### src/rtl/ex_hazard_ctrl.sv
`default_nettype none
// ============================================================================
// Module   : ex_hazard_ctrl
// Brief    : Execute-side hazard and flush controller. A shifting scoreboard
//            tracks in-flight register writes and stalls issue on RAW
//            conflicts. Taken branches squash wrong-path work, redirect the
//            PC and hold issue for a fixed flush window.
// Revision : 1.0 - initial release
// ============================================================================
module ex_hazard_ctrl #(
    parameter int REG_AW   = 5,
    parameter int IM_AW    = 9,
    parameter int DEPTH    = 4,
    parameter int BR_POS   = 2,
    parameter int BR_FLUSH = 3,
    parameter int CNT_W    = 16
) (
    input  logic              clk,
    input  logic              rst,          // asynchronous, active-low
    input  logic              id_valid_i,
    input  logic [REG_AW-1:0] id_rs_i,
    input  logic              id_rs_re_i,
    input  logic [REG_AW-1:0] id_rt_i,
    input  logic              id_rt_re_i,
    input  logic [REG_AW-1:0] id_rd_i,
    input  logic              id_we_i,
    input  logic              br_taken_i,
    input  logic [IM_AW-1:0]  br_trgt_i,
    output logic              issue_o,
    output logic              stall_o,
    output logic              flush_o,
    output logic              pc_load_o,
    output logic [IM_AW-1:0]  pc_trgt_o,
    output logic [CNT_W-1:0]  stall_cnt_o
);

    localparam int FC_W = $clog2(BR_FLUSH + 1);

    typedef enum logic [0:0] {
        IDLE  = 1'b0,
        FLUSH = 1'b1
    } state_t;

    state_t             r_state;
    state_t             w_state_nxt;
    logic [FC_W-1:0]    r_fcnt;
    logic [FC_W-1:0]    w_fcnt_nxt;
    logic [DEPTH-1:0]   r_sb_vld;
    logic [REG_AW-1:0]  r_sb_rd [DEPTH];
    logic               r_pc_load;
    logic [IM_AW-1:0]   r_pc_trgt;
    logic [CNT_W-1:0]   r_stall_cnt;
    logic               w_hazard;
    logic               w_idle;
    logic               w_br_take;

    always_comb begin
        w_hazard = 1'b0;
        for (int i = 0; i < DEPTH; i++) begin
            if (r_sb_vld[i] &&
                ((id_rs_re_i && (r_sb_rd[i] == id_rs_i)) ||
                 (id_rt_re_i && (r_sb_rd[i] == id_rt_i)))) begin
                w_hazard = 1'b1;
            end
        end
    end

    assign w_idle    = (r_state == IDLE);
    assign w_br_take = w_idle & br_taken_i;
    assign issue_o   = w_idle & id_valid_i & ~w_hazard;
    assign stall_o   = w_idle & id_valid_i & w_hazard;

    always_comb begin
        w_state_nxt = r_state;
        w_fcnt_nxt  = r_fcnt;
        case (r_state)
            IDLE: begin
                if (br_taken_i) begin
                    w_state_nxt = FLUSH;
                    w_fcnt_nxt  = FC_W'(BR_FLUSH);
                end
            end
            FLUSH: begin
                w_fcnt_nxt = r_fcnt - FC_W'(1);
                if (r_fcnt == FC_W'(1)) begin
                    w_state_nxt = IDLE;
                end
            end
            default: w_state_nxt = IDLE;
        endcase
    end

    always_ff @(posedge clk or negedge rst) begin
        if (!rst) begin
            r_state   <= IDLE;
            r_fcnt    <= '0;
            r_pc_load <= 1'b0;
            r_pc_trgt <= '0;
        end else begin
            r_state   <= w_state_nxt;
            r_fcnt    <= w_fcnt_nxt;
            r_pc_load <= w_br_take;
            if (w_br_take) begin
                r_pc_trgt <= br_trgt_i;
            end
        end
    end

    // Entries shifted into 1..BR_POS on a branch edge are younger than the
    // branch itself and are dropped along with the instruction issuing now.
    always_ff @(posedge clk or negedge rst) begin
        if (!rst) begin
            r_sb_vld <= '0;
            for (int i = 0; i < DEPTH; i++) begin
                r_sb_rd[i] <= '0;
            end
        end else begin
            r_sb_vld[0] <= issue_o & id_we_i & ~w_br_take;
            r_sb_rd[0]  <= id_rd_i;
            for (int i = 1; i < DEPTH; i++) begin
                r_sb_vld[i] <= r_sb_vld[i-1] & ~(w_br_take & (i <= BR_POS));
                r_sb_rd[i]  <= r_sb_rd[i-1];
            end
        end
    end

    always_ff @(posedge clk or negedge rst) begin
        if (!rst) begin
            r_stall_cnt <= '0;
        end else if (stall_o && (r_stall_cnt != {CNT_W{1'b1}})) begin
            r_stall_cnt <= r_stall_cnt + CNT_W'(1);
        end
    end

    assign flush_o     = (r_state == FLUSH);
    assign pc_load_o   = r_pc_load;
    assign pc_trgt_o   = r_pc_trgt;
    assign stall_cnt_o = r_stall_cnt;

endmodule
`default_nettype wire

### config.mk
export PLATFORM = ihp-sg13g2
export DESIGN_NAME = ex_hazard_ctrl
export DESIGN_NICKNAME = d
export VERILOG_FILES = /design/src/rtl/ex_hazard_ctrl.sv
export SDC_FILE = /design/constraint.sdc
export NUM_CORES = 1
export LEC_CHECK = 0
export BUFFER_PORTS_ARGS = -buffer_cell sg13g2_buf_2
export CAP_MARGIN = 20
export CORE_MARGIN = 20
export CORE_UTILIZATION = 54
export CTS_CLUSTER_SIZE = 7
export DETAILED_ROUTE_END_ITERATION = 8
export GPL_TIMING_DRIVEN = 0
export PLACE_DENSITY = 0.86
export SLEW_MARGIN = 20
export SYNTH_ARGS = -nofsm -noshare
export SYNTH_HDL_FRONTEND = slang
export SYNTH_SLANG_ARGS = --single-unit
### constraint.sdc
create_clock -name clk -period 1.6 [get_ports clk]
set_input_delay 0.24 -clock clk [delete_from_list [all_inputs] [get_ports clk]]
set_output_delay 0.24 -clock clk [all_outputs]
set_load 0.03 [all_outputs]
-- After elaboration in Yosys (flattened, before gate mapping)
Cells that the tools add are included.
- muxes and demuxes: 9
- reductions and logical operators: 17
- eq/ne operators: 11
- $add $sub $neg: 2
- bitwise operators: 11
- operators with widths (kind ; number):
    5-bit == test ; 8
    16-bit by 1-bit adder with 16-bit output (second input constant) ; 1
    16-bit inequality test (second input constant) ; 1
    1-bit logical AND ; 13
    1-bit AND ; 8
    1-bit two-way mux ; 6
    1-bit logical OR ; 4
    2-bit one-hot mux with 2 select lines ; 1
    1-bit NOT ; 3
    2-bit by 1-bit == test with 1-bit output (second input constant) ; 1
    2-bit two-way mux ; 1
    2-bit inequality test (second input constant) ; 1
    1-bit one-hot mux with 2 select lines ; 1
    2-bit by 1-bit subtractor with 2-bit output (second input constant) ; 1
- output and inout bits: 29
- word-level logic and storage cells: 60
- input port bits: 31
- register bits: 53

-- Depth between registers and ports, before layout
Gate-level depths: netlist (run 1).
- word-level depth: 12
- depth in mapped cells: 8
- mapped depth without buffers: 6

-- Least setup slack after synthesis (run 1)
OpenSTA, ideal clock, no wires.
- path type: input to output
- start point: input port id_rs_i[4]
- end point: output port stall_o
- cell stages on the path: 7
- setup slack: 0.308 ns
- arrival: 1.052 ns
- path through: xor2_1 nor4_1 a22oi_1 and4_1 buf_4 buf_8 nor2_1
- word-level cells in the longest chain between the ends: 9
- elaborated cells between the ends (all ways): 21
- ends and longest elaborated chain (what ; RTL line ; text):
    start, declared ; 21 ; input logic [REG_AW-1:0] id_rs_i,
    5-bit == test ; 61 ; ((id_rs_re_i && (r_sb_rd[i] == id_rs_i)) ||
    1-bit logical AND ; 61 ;
    1-bit logical OR ; 61 ;
    1-bit logical AND ; 60 ; if (r_sb_vld[i] &&
    1-bit two-way mux (3 in a row) ; 60 ;
    1-bit two-way mux * ; 60 ;
    1-bit AND * ; 71 ; assign stall_o = w_idle & id_valid_i & w_hazard;
    end, declared ; 30 ; output logic stall_o,
Every way passes the cells marked *; elsewhere a longest branch is shown, timed or not.

-- Final worst setup path (run 1)
- start point: register r_sb_rd[0] (netlist name)
- end point: output port stall_o
- word-level cells in the longest chain between the ends: 6
- elaborated cells between the ends (all ways): 8
- ends and longest elaborated chain (what ; RTL line ; text):
    start, declared ; 49 ; logic [REG_AW-1:0] r_sb_rd [DEPTH];
    start signal, assigned by index ; 122 ; r_sb_rd[i] <= r_sb_rd[i-1];
    5-bit == test (on tied branches) ; 61, 62 ;
    1-bit logical AND (on tied branches) ; 61, 62 ;
    1-bit logical OR * ; 61 ;
    1-bit logical AND * ; 60 ;
    1-bit two-way mux * ; 60 ;
    1-bit AND * ; 71 ;
Marked as above.

==> results of run 1 <==
-- sequential cells by signal (all words and copies together), names as in the netlist --
name / flops
pc_load_o: 1
r_sb_vld: 4
flush_o: 1
stall_cnt_o: 16
r_sb_rd: 20
pc_trgt_o: 9
r_fcnt: 2
-- layout by cell type, fill, tap and decap left out, types with 6 or more instances in the layout --
cell type and count:
inv_1 13, dfrbpq_1 46, and3_1 9, nor4_2 6, mux2_1 11, nor3_1 6
xor2_1 39, buf_1 15, xnor2_1 14, buf_2 57, buf_4 10, nand3_1 7
nor2_1 9, dfrbpq_2 7
-- cell families after synthesis --
family,Yosys count
compound gates,8
simple gates,68
xor+xnor,53
mux,11
buf+inv,14
flops,53
-- power groups by stage --
stage                     Sequential [mW]  Clock (mW)  Combinational [mW]
after detailed placement             2.13           0               0.587
after CTS                            2.11       0.504               0.596
after global placement               2.12           0               0.561
after global routing                 2.12       0.554               0.650
after floorplan                      2.25           0               0.228
final                                2.11       0.488               0.601
-- worst paths after layout --
path                             start  cells after the start              end  slack, ns
max                         r_sb_rd[0]                      8          stall_o       0.06
min                         id_rd_i[0]                      1      r_sb_rd[15]       0.09
max reg2reg                 r_sb_rd[0]                      8  stall_cnt_o[13]       0.15
min reg2reg                r_sb_vld[2]                      0      r_sb_vld[3]       0.22
max in group asynchronous          rst                      4     pc_trgt_o[2]       0.74
min in group asynchronous          rst                      2     pc_trgt_o[5]       0.34
-- per-layer routing --
metal / track usage / up-vias / share of wire
Metal5: 0 / - / 0
Metal3: 0.0984 / 19 / 0.43
Metal4: 0 / 0 / 0.0084
Metal1: - / 922 / -
Metal2: 0.170 / 742 / 0.56
-- final cells by class --
type / instances / area (um2) / area share
sequential: 53 / 2610 / 0.483
clock inverter: 3 / 16.3 / 0.00303
clock buffer: 9 / 131 / 0.0242
multi-input combinational: 140 / 1810 / 0.335
buffer: 2 / 21.8 / 0.00403
inverter: 10 / 54.4 / 0.0101
timing repair buffer: 75 / 757 / 0.140
-- stage by stage --
stage                     hold WS [ns]  area (um2)  cells
final                           0.0934        5400    292
after floorplan                  0.200        4450    207
after detailed placement         0.210        5080    279
after global routing            0.0663        5400    292
after CTS                       0.0853        5330    291
after global placement           0.209        4980    266
-- timing repair --
item                                    4_1_cts  5_1_grt
resized for setup                            18        9
setup buffers                                 2        1
pin swaps                                     4        8
endpoints found under the setup margin        9        2
==> results.sh, run 1 <==
export IMPL_status="finished clean"
export IMPL_seqPwrFrac=0.659
export IMPL_wl_metal3_mm=3.36
export IMPL_avgSynthCellArea_um2=21.5
export IMPL_p_int_mw=2.51
export IMPL_drt_first_pass_iters=4
export IMPL_cp_data_arrival_time_ns=1.30
export IMPL_setup_worst_path_end_class="primary output"
export IMPL_drv_fanout=0
export IMPL_ir_drop_v=0.00426
export IMPL_path_clk_slew_ns=0.05
export IMPL_h_tree_depth=3
export IMPL_tns_ns=0
export IMPL_post_route_util=0.688
export IMPL_crit_type="register to primary output"
export IMPL_max_cap_violations=0
export IMPL_ys_warn_count=1
export IMPL_synth_top_flop_cell="dfrbpq_1"
export IMPL_cp_top_family="simple AND/OR/NAND/NOR gates"
export IMPL_grt_max_degree=9
export IMPL_period_minus_slack_ns=1.54
export IMPL_combPwrFrac=0.188
export IMPL_pin_count=60
export IMPL_viasPerCell=5.76
export IMPL_max_stage_delay_ns=0.20
export IMPL_drt_wl_total_mm=7.83
export IMPL_postRouteAntennaNets=0
export IMPL_holdBufCountCts=0
export IMPL_place_gp_congestion=0.525
export IMPL_cts_buffers=9
export IMPL_dp_hpwl_mm=6.21
export IMPL_cts_tree="done"
export IMPL_worst_path_buf_inv=3
export IMPL_p_switching_mw=0.691
export IMPL_insertion_delay_ns=0.23
export IMPL_wire_per_inst_um=26.8
export IMPL_synth_comb_area_leader="XOR/XNOR gates"
export IMPL_area_delta_synth_final_pct=21.3
export IMPL_synthCells=207
export IMPL_cts_root_buf="buf_4"
export IMPL_num_vias=1683
export IMPL_synth_cell_types=27
export IMPL_yosys_top_cells_area="dfrbpq_1 (58%), xor2_1 (13%), xnor2_1 (4.6%)"
export IMPL_slew_viol_final=0
export IMPL_cp_common_cell="buf_16"
export IMPL_clock_fmax_mhz=649
export IMPL_antenna_cells=0
export IMPL_worstHoldPathType="input port to register"
export IMPL_slowest_stage="dfrbpq_2"
export IMPL_wl_metal4_um=66
export IMPL_worstMarginPinSlew_ns=0.249
export IMPL_power_frac_clock=0.153
export IMPL_cts_buffer_depth=2
export IMPL_netSwitchingFraction=0.216
export IMPL_grt_pass1_wl_mm=12.2
export IMPL_antenna_found_initial=0
export IMPL_p_leak_nw=188
export IMPL_synth_xor_area_frac=0.173
export IMPL_drive_gt1_frac=0.308
export IMPL_die_width_um=131
export IMPL_gr_total_overflow=0
export IMPL_synth_compound_area_frac=0.0183
export IMPL_cts_sinks=53
export IMPL_initial_core_util=0.567
export IMPL_portBuffers=59
export IMPL_grt_pass1_vias=1844
export IMPL_synth_simple_gate_area_frac=0.155
export IMPL_synth_top_cell_area_share=0.584
export IMPL_drt_metal2_wl_mm=4.41
export IMPL_synthTopCellsByCount="dfrbpq_1 (53), xor2_1 (39), xnor2_1 (14)"
export IMPL_rows=23
export IMPL_finalClockSkew_ns=0.00650
export IMPL_synthMuxAreaShare=0.0449
export IMPL_synth_seq_cells=53
export IMPL_die_h_um=131
export IMPL_power_density_mw_per_mm2=592
export IMPL_required_ns=1.36
export IMPL_fin_nets=322
export IMPL_synth_top_area_cell="dfrbpq_1"
export IMPL_grt_setup_unrepaired="true"
export IMPL_setup_worst_path_start_class="register"
export IMPL_fin_ws_ns=0.0592
export IMPL_drc=0
export IMPL_n_fill_cell=351
export IMPL_n_tap_cell=0
export IMPL_crit_chain="xor2_1 > nor4_2 > a22oi_1 > and4_2 > buf_16 > buf_16 > nor2_2 > buf_8"
export IMPL_setup_viol_count_final=0
export IMPL_die_area_mm2=0.0171
export IMPL_finalCritPeriodShare=0.963
export IMPL_pre_cts_ws_ns=-0.333
export IMPL_synth_nets=238
export IMPL_ys_seq_area_frac=0.584
export IMPL_dr_first_iter_drc_count=56
export IMPL_yosysMostFrequentCell="dfrbpq_1"
export IMPL_slew_headroom=0.901
export IMPL_p_total_mw=3.20
export IMPL_grtUsageTotal=0.0648
export IMPL_syn_area_mm2=0.00445
export IMPL_cp_max_fo=8
export IMPL_design_core_area_mm2=0.00785
export IMPL_hold_viol=0
(Power assumes the default switching activity.)
==> run 2: changes to the inputs <==
--- a/config.mk
+++ b/config.mk
@@ -7,12 +7,12 @@
 export LEC_CHECK = 0
 export BUFFER_PORTS_ARGS = -buffer_cell sg13g2_buf_2
 export CAP_MARGIN = 20
-export CORE_MARGIN = 20
+export CORE_MARGIN = 35
 export CORE_UTILIZATION = 54
 export CTS_CLUSTER_SIZE = 7
 export DETAILED_ROUTE_END_ITERATION = 8
 export GPL_TIMING_DRIVEN = 0
-export PLACE_DENSITY = 0.86
+export PLACE_DENSITY = 0.91
 export SLEW_MARGIN = 20
 export SYNTH_ARGS = -nofsm -noshare
 export SYNTH_HDL_FRONTEND = slang
==> run 2 against run 1 <==
  * Clock skew down 0.00063 ns
  * Die area up 51%
  * Final cell count increased by 2.7%
  * Sequential share of layout area is 0.39 points lower
  * Register-to-register slack worse by 0.05 ns
  * Worst setup slack lost 0.015 ns
  * Non-clock buffer count increased by 8
  * Design area rose by 0.67%
  * Power grew 0.34%
  * Routed wire length increased by 13%
  * Fmax fell by 0.95%
  * Clock power hardly changed
==> results.sh, run 2 (synthesis results as in run 1) <==
export IMPL_insertion_delay_ns=0.23
export IMPL_p_total_mw=3.21
export IMPL_finalCritPeriodShare=0.972
export IMPL_worstMarginPinSlew_ns=0.237
export IMPL_cts_tree="done"
export IMPL_cp_data_arrival_time_ns=1.32
export IMPL_grt_setup_unrepaired="true"
export IMPL_setup_viol_count_final=0
export IMPL_dr_first_iter_drc_count=72
export IMPL_gr_total_overflow=0
export IMPL_required_ns=1.36
export IMPL_max_cap_violations=0
export IMPL_rows=23
export IMPL_clock_fmax_mhz=643
export IMPL_place_gp_congestion=0.531
export IMPL_cts_sinks=53
export IMPL_pre_cts_ws_ns=-0.314
export IMPL_drt_wl_total_mm=8.87
export IMPL_pin_count=60
export IMPL_tns_ns=0
export IMPL_worst_path_buf_inv=2
export IMPL_slew_headroom=0.905
export IMPL_die_area_mm2=0.0258
export IMPL_num_vias=1676
export IMPL_crit_type="register to primary output"
export IMPL_grt_pass1_wl_mm=13.2
export IMPL_wire_per_inst_um=29.6
export IMPL_path_clk_slew_ns=0.05
export IMPL_cts_buffers=9
export IMPL_n_fill_cell=363
export IMPL_crit_chain="xor2_1 > nor4_2 > a22oi_1 > and4_2 > buf_2 > and2_2 > buf_8"
export IMPL_hold_viol=0
export IMPL_postLayoutCellArea_mm2=0.00543
export IMPL_setup_worst_path_start_class="register"
export IMPL_die_width_um=161
export IMPL_drc=0
export IMPL_design_core_area_mm2=0.00789
export IMPL_max_stage_delay_ns=0.26
export IMPL_final_cell_mix="buf_2 (58), dfrbpq_1 (48), xor2_1 (39), buf_1 (22), xnor2_1 (14)"
export IMPL_cts_root_buf="buf_4"
export IMPL_drv_fanout=0
export IMPL_wl_metal3_mm=3.78
export IMPL_antenna_cells=0
export IMPL_h_tree_depth=3
export IMPL_ir_drop_v=0.00260
export IMPL_cts_buffer_depth=2
export IMPL_worstHoldPathType="input port to register"
export IMPL_dp_cells=279
export IMPL_setup_worst_path_end_class="primary output"
export IMPL_n_tap_cell=0
export IMPL_slowest_stage="and4_2"
export IMPL_cp_max_fo=3
export IMPL_initial_core_util=0.564
export IMPL_postRouteAntennaNets=0
export IMPL_dpl_cell_area_mm2=0.00508
export IMPL_drive_gt1_frac=0.293
export IMPL_grt_max_degree=9
export IMPL_cp_top_family="simple AND/OR/NAND/NOR gates"
export IMPL_die_h_um=161
export IMPL_grtUsageTotal=0.0460
export IMPL_period_minus_slack_ns=1.56
export IMPL_dp_hpwl_mm=7.21
export IMPL_antenna_found_initial=0
export IMPL_regMostFlops="r_sb_rd"
export IMPL_largest_reg_flops=20
export IMPL_grt_pass1_vias=1820
export IMPL_drt_first_pass_iters=4
export IMPL_portBuffers=59
export IMPL_area_delta_synth_final_pct=22.1
export IMPL_fin_ws_ns=0.0444
export IMPL_layout_cells_non_filler=300
export IMPL_p_leak_nw=189
export IMPL_wl_metal4_um=105
export IMPL_status="finished clean"
export IMPL_finalClockSkew_ns=0.00587
export IMPL_slew_viol_final=0
export IMPL_drt_metal2_wl_mm=4.99
export IMPL_layout_commonest_cell="buf_2"
export IMPL_viasPerCell=5.59
export IMPL_power_density_mw_per_mm2=590
export IMPL_fin_nets=330
run 2: changes by cell type in the layout (fill, tap and decap cells not counted):
| cell | previous run | this run |
|---|---|---|
| and2_2 | 0 | 1 |
| nor4_1 | 3 | 5 |
| nor4_2 | 6 | 4 |
| dfrbpq_1 | 46 | 48 |
| buf_2 | 57 | 58 |
| buf_1 | 15 | 22 |
| dfrbpq_2 | 7 | 5 |
| and2_1 | 5 | 4 |
run 2: worst paths after layout:
path	startpoint	endpoint	slack (ns)	depth (start not counted)
max	r_sb_rd[13]	issue_o	0.04	7
min	id_rd_i[2]	r_sb_rd[17]	0.09	1
max reg2reg	r_sb_rd[14]	stall_cnt_o[14]	0.10	9
min reg2reg	r_sb_vld[2]	r_sb_vld[3]	0.22	0
max in group asynchronous	rst	r_sb_rd[15]	0.70	4
min in group asynchronous	rst	r_sb_rd[8]	0.51	3
run 2: layout make-up:
class	count	area, um2	area share
plain buffers	3	67.1	0.0124
multi-input cells	140	1790	0.329
clock inverters	3	16.3	0.00301
clock buffers	9	131	0.0240
flip-flops and latches	53	2610	0.479
repair buffers	82	771	0.142
inverters	10	54.4	0.0100
run 2: routing by layer:
metal,part of all wire,global-route usage
Metal5,0,0
Metal4,0.012,0
Metal2,0.56,0.117
Metal3,0.43,0.0722
run 2: what timing repair did:
| action | CTS | global route |
|---|---|---|
| pin swaps | 5 | 6 |
| gates resized for setup | 21 | 6 |
| hold buffers | 0 | 0 |
| setup buffers | 11 | 1 |
| endpoints found under the setup margin | 9 | 11 |
run 2: where the power goes:
part / internal, mW / switching, mW
Sequential: 2.02 / 0.0845
Combinational: 0.278 / 0.337
Clock: 0.213 / 0.274
Total: 2.51 / 0.696
run 2: per-stage QoR:
| step | utilization | hold WS (ns) |
|---|---|---|
| final | 0.689 | 0.0909 |
| after global routing | 0.689 | 0.0643 |
| after CTS | 0.695 | 0.0832 |
| after detailed placement | 0.644 | 0.212 |
| after global placement | 0.632 | 0.209 |
| after floorplan | - | 0.200 |
==> run 3: changes to the inputs <==
--- a/config.mk
+++ b/config.mk
@@ -8,11 +8,11 @@
 export BUFFER_PORTS_ARGS = -buffer_cell sg13g2_buf_2
 export CAP_MARGIN = 20
 export CORE_MARGIN = 35
-export CORE_UTILIZATION = 54
+export CORE_UTILIZATION = 35
 export CTS_CLUSTER_SIZE = 7
 export DETAILED_ROUTE_END_ITERATION = 8
 export GPL_TIMING_DRIVEN = 0
-export PLACE_DENSITY = 0.91
+export PLACE_DENSITY = 0.66
 export SLEW_MARGIN = 20
 export SYNTH_ARGS = -nofsm -noshare
 export SYNTH_HDL_FRONTEND = slang
==> run 3 against run 2 <==
  * Fmax grew 4.0%
  * Combinational power is 1% lower
  * Core utilization down 25 points
  * Critical endpoint unchanged
  * Worst setup slack gained 0.059 ns
  * Design area shrank 0.73%
  * Die area increased by 29%
  * Non-clock buffer count shrank 2
  * Register-to-register slack improved by 0.12 ns
==> results.sh, run 3 (synthesis results as in run 1) <==
export IMPL_p_leak_nw=460
export IMPL_multi_input_area_mm2=0.00180
export IMPL_viasPerCell=5.56
export IMPL_grt_setup_unrepaired="true"
export IMPL_postRouteAntennaNets=0
export IMPL_holdBufCountCts=0
export IMPL_p_int_mw=2.51
export IMPL_initial_core_util=0.361
export IMPL_finalCritPeriodShare=0.935
export IMPL_slew_headroom=0.906
export IMPL_slew_viol_final=0
export IMPL_cts_buffer_depth=2
export IMPL_seqPwrFrac=0.659
export IMPL_portBuffers=59
export IMPL_layout_cells_non_filler=298
export IMPL_clock_fmax_mhz=668
export IMPL_h_tree_depth=3
export IMPL_drive_gt1_frac=0.299
export IMPL_gr_total_overflow=0
export IMPL_largest_reg_flops=20
export IMPL_status="finished clean"
export IMPL_n_fill_cell=737
export IMPL_crit_chain="xor2_1 > nor4_2 > a22oi_1 > and4_2 > and2_2 > buf_8"
export IMPL_wire_per_inst_um=30.5
export IMPL_final_cell_mix="buf_2 (57), dfrbpq_1 (46), xor2_1 (39), buf_1 (22), xnor2_1 (14)"
export IMPL_drc=0
export IMPL_cp_max_fo=5
export IMPL_combPwrFrac=0.190
export IMPL_required_ns=1.36
export IMPL_wl_metal3_mm=3.79
export IMPL_setup_viol_count_final=0
export IMPL_cp_data_arrival_time_ns=1.26
export IMPL_ir_drop_v=0.00877
export IMPL_dr_first_iter_drc_count=74
export IMPL_netSwitchingFraction=0.216
export IMPL_die_area_mm2=0.0334
export IMPL_slowest_stage="and4_2"
export IMPL_drt_wl_total_mm=9.09
export IMPL_period_minus_slack_ns=1.50
export IMPL_worstHoldPathType="input port to register"
export IMPL_path_clk_slew_ns=0.05
export IMPL_cts_root_buf="buf_4"
export IMPL_grtUsageTotal=0.0369
export IMPL_crit_type="register to primary output"
export IMPL_setup_worst_path_end_class="primary output"
export IMPL_pin_count=60
export IMPL_antenna_cells=0
export IMPL_fin_nets=328
export IMPL_p_switching_mw=0.690
export IMPL_finalClockSkew_ns=0.00443
export IMPL_setup_worst_path_start_class="register"
export IMPL_dp_hpwl_mm=7.53
export IMPL_area_delta_synth_final_pct=21.2
export IMPL_antenna_found_initial=0
export IMPL_ff_latch_area_mm2=0.00261
export IMPL_grt_max_degree=9
export IMPL_die_width_um=183
export IMPL_power_frac_clock=0.151
export IMPL_dp_cells=280
export IMPL_finalHoldWorstSlack_ns=0.0917
export IMPL_drt_first_pass_iters=4
export IMPL_wl_metal4_um=21
export IMPL_drt_metal2_wl_mm=5.28
export IMPL_regMostFlops="r_sb_rd"
export IMPL_layout_commonest_cell="buf_2"
export IMPL_n_tap_cell=0
export IMPL_rows=29
export IMPL_grt_pass1_vias=1805
export IMPL_max_stage_delay_ns=0.27
export IMPL_insertion_delay_ns=0.23
export IMPL_design_core_area_mm2=0.0123
export IMPL_place_gp_congestion=0.505
export IMPL_grt_pass1_wl_mm=13.3
export IMPL_die_h_um=183
export IMPL_cts_buffers=9
export IMPL_cts_sinks=53
export IMPL_drv_fanout=0
export IMPL_num_vias=1657
export IMPL_hold_viol=0
export IMPL_cts_tree="done"
export IMPL_worstMarginPinSlew_ns=0.235
export IMPL_power_density_mw_per_mm2=593
export IMPL_max_cap_violations=0
-- run 3: power by group through the flow --
stage | Sequential [mW] | Clock [mW] | Combinational (mW)
finish | 2.11 | 0.484 | 0.608
detailed placement | 2.13 | 0 | 0.602
floorplan | 2.25 | 0 | 0.228
CTS | 2.11 | 0.512 | 0.616
global route | 2.13 | 0.563 | 0.667
global placement | 2.12 | 0 | 0.581
-- run 3: stage by stage --
| step | worst slack, ns | setup TNS [ns] | util | total power, mW | area (um2) |
|---|---|---|---|---|---|
| 6_report | 0.104 | 0 | 0.438 | 3.20 | 5390 |
| 5_1_grt | -0.00106 | -0.00106 | 0.438 | 3.36 | 5390 |
| 4_1_cts | 0.0126 | 0 | 0.435 | 3.24 | 5350 |
| 3_5_place_dp | -0.317 | -2.03 | 0.413 | 2.73 | 5090 |
| 3_3_place_gp | 0.0974 | 0 | 0.405 | 2.71 | 4980 |
| 2_1_floorplan | 0.308 | 0 | - | 2.47 | 4450 |
-- run 3: layout make-up --
type | count | area share
clock buffer | 9 | 0.0242
sequential | 53 | 0.484
multi-input combinational | 140 | 0.334
inverter | 10 | 0.0101
buffer | 2 | 0.00404
timing repair buffer | 81 | 0.141
clock inverter | 3 | 0.00303
-- run 3: final timing paths --
| kind | startpoint | end | slack (ns) | cells after the start |
|---|---|---|---|---|
| worst max-delay path | r_sb_rd[5] | issue_o | 0.10 | 6 |
| worst min-delay path | id_rd_i[3] | r_sb_rd[18] | 0.09 | 1 |
| worst max register to register | r_sb_rd[9] | stall_cnt_o[3] | 0.22 | 8 |
| worst min register to register | r_sb_vld[2] | r_sb_vld[3] | 0.23 | 0 |
| max in group asynchronous | rst | pc_load_o | 0.75 | 4 |
| min in group asynchronous | rst | r_sb_rd[8] | 0.53 | 3 |
-- run 3: repair_timing --
action | 4_1_cts | 5_1_grt
setup buffers | 3 | 6
endpoints found under the hold margin | 0 | 0
pin swaps | 7 | 4
gates cloned | 0 | 0
gates resized for setup | 20 | 6
setup endpoints to repair | 9 | 2
-- run 3: critical path: cells and delay by family, from the launching register on --
family	cells	cell delay, ns
AOI/OAI and AO/OA	1	0.11
xor gates and xnor gates	1	0.15
buffers and inverters	1	0.09
DFF	1	0.20
and+or+nand+nor	3	0.48
-- run 3: layer usage --
| layer | part of all wire | track usage |
|---|---|---|
| Metal5 | 0 | 0 |
| Metal3 | 0.42 | 0.0563 |
| Metal4 | 0.0023 | 0 |
| Metal2 | 0.58 | 0.0952 |
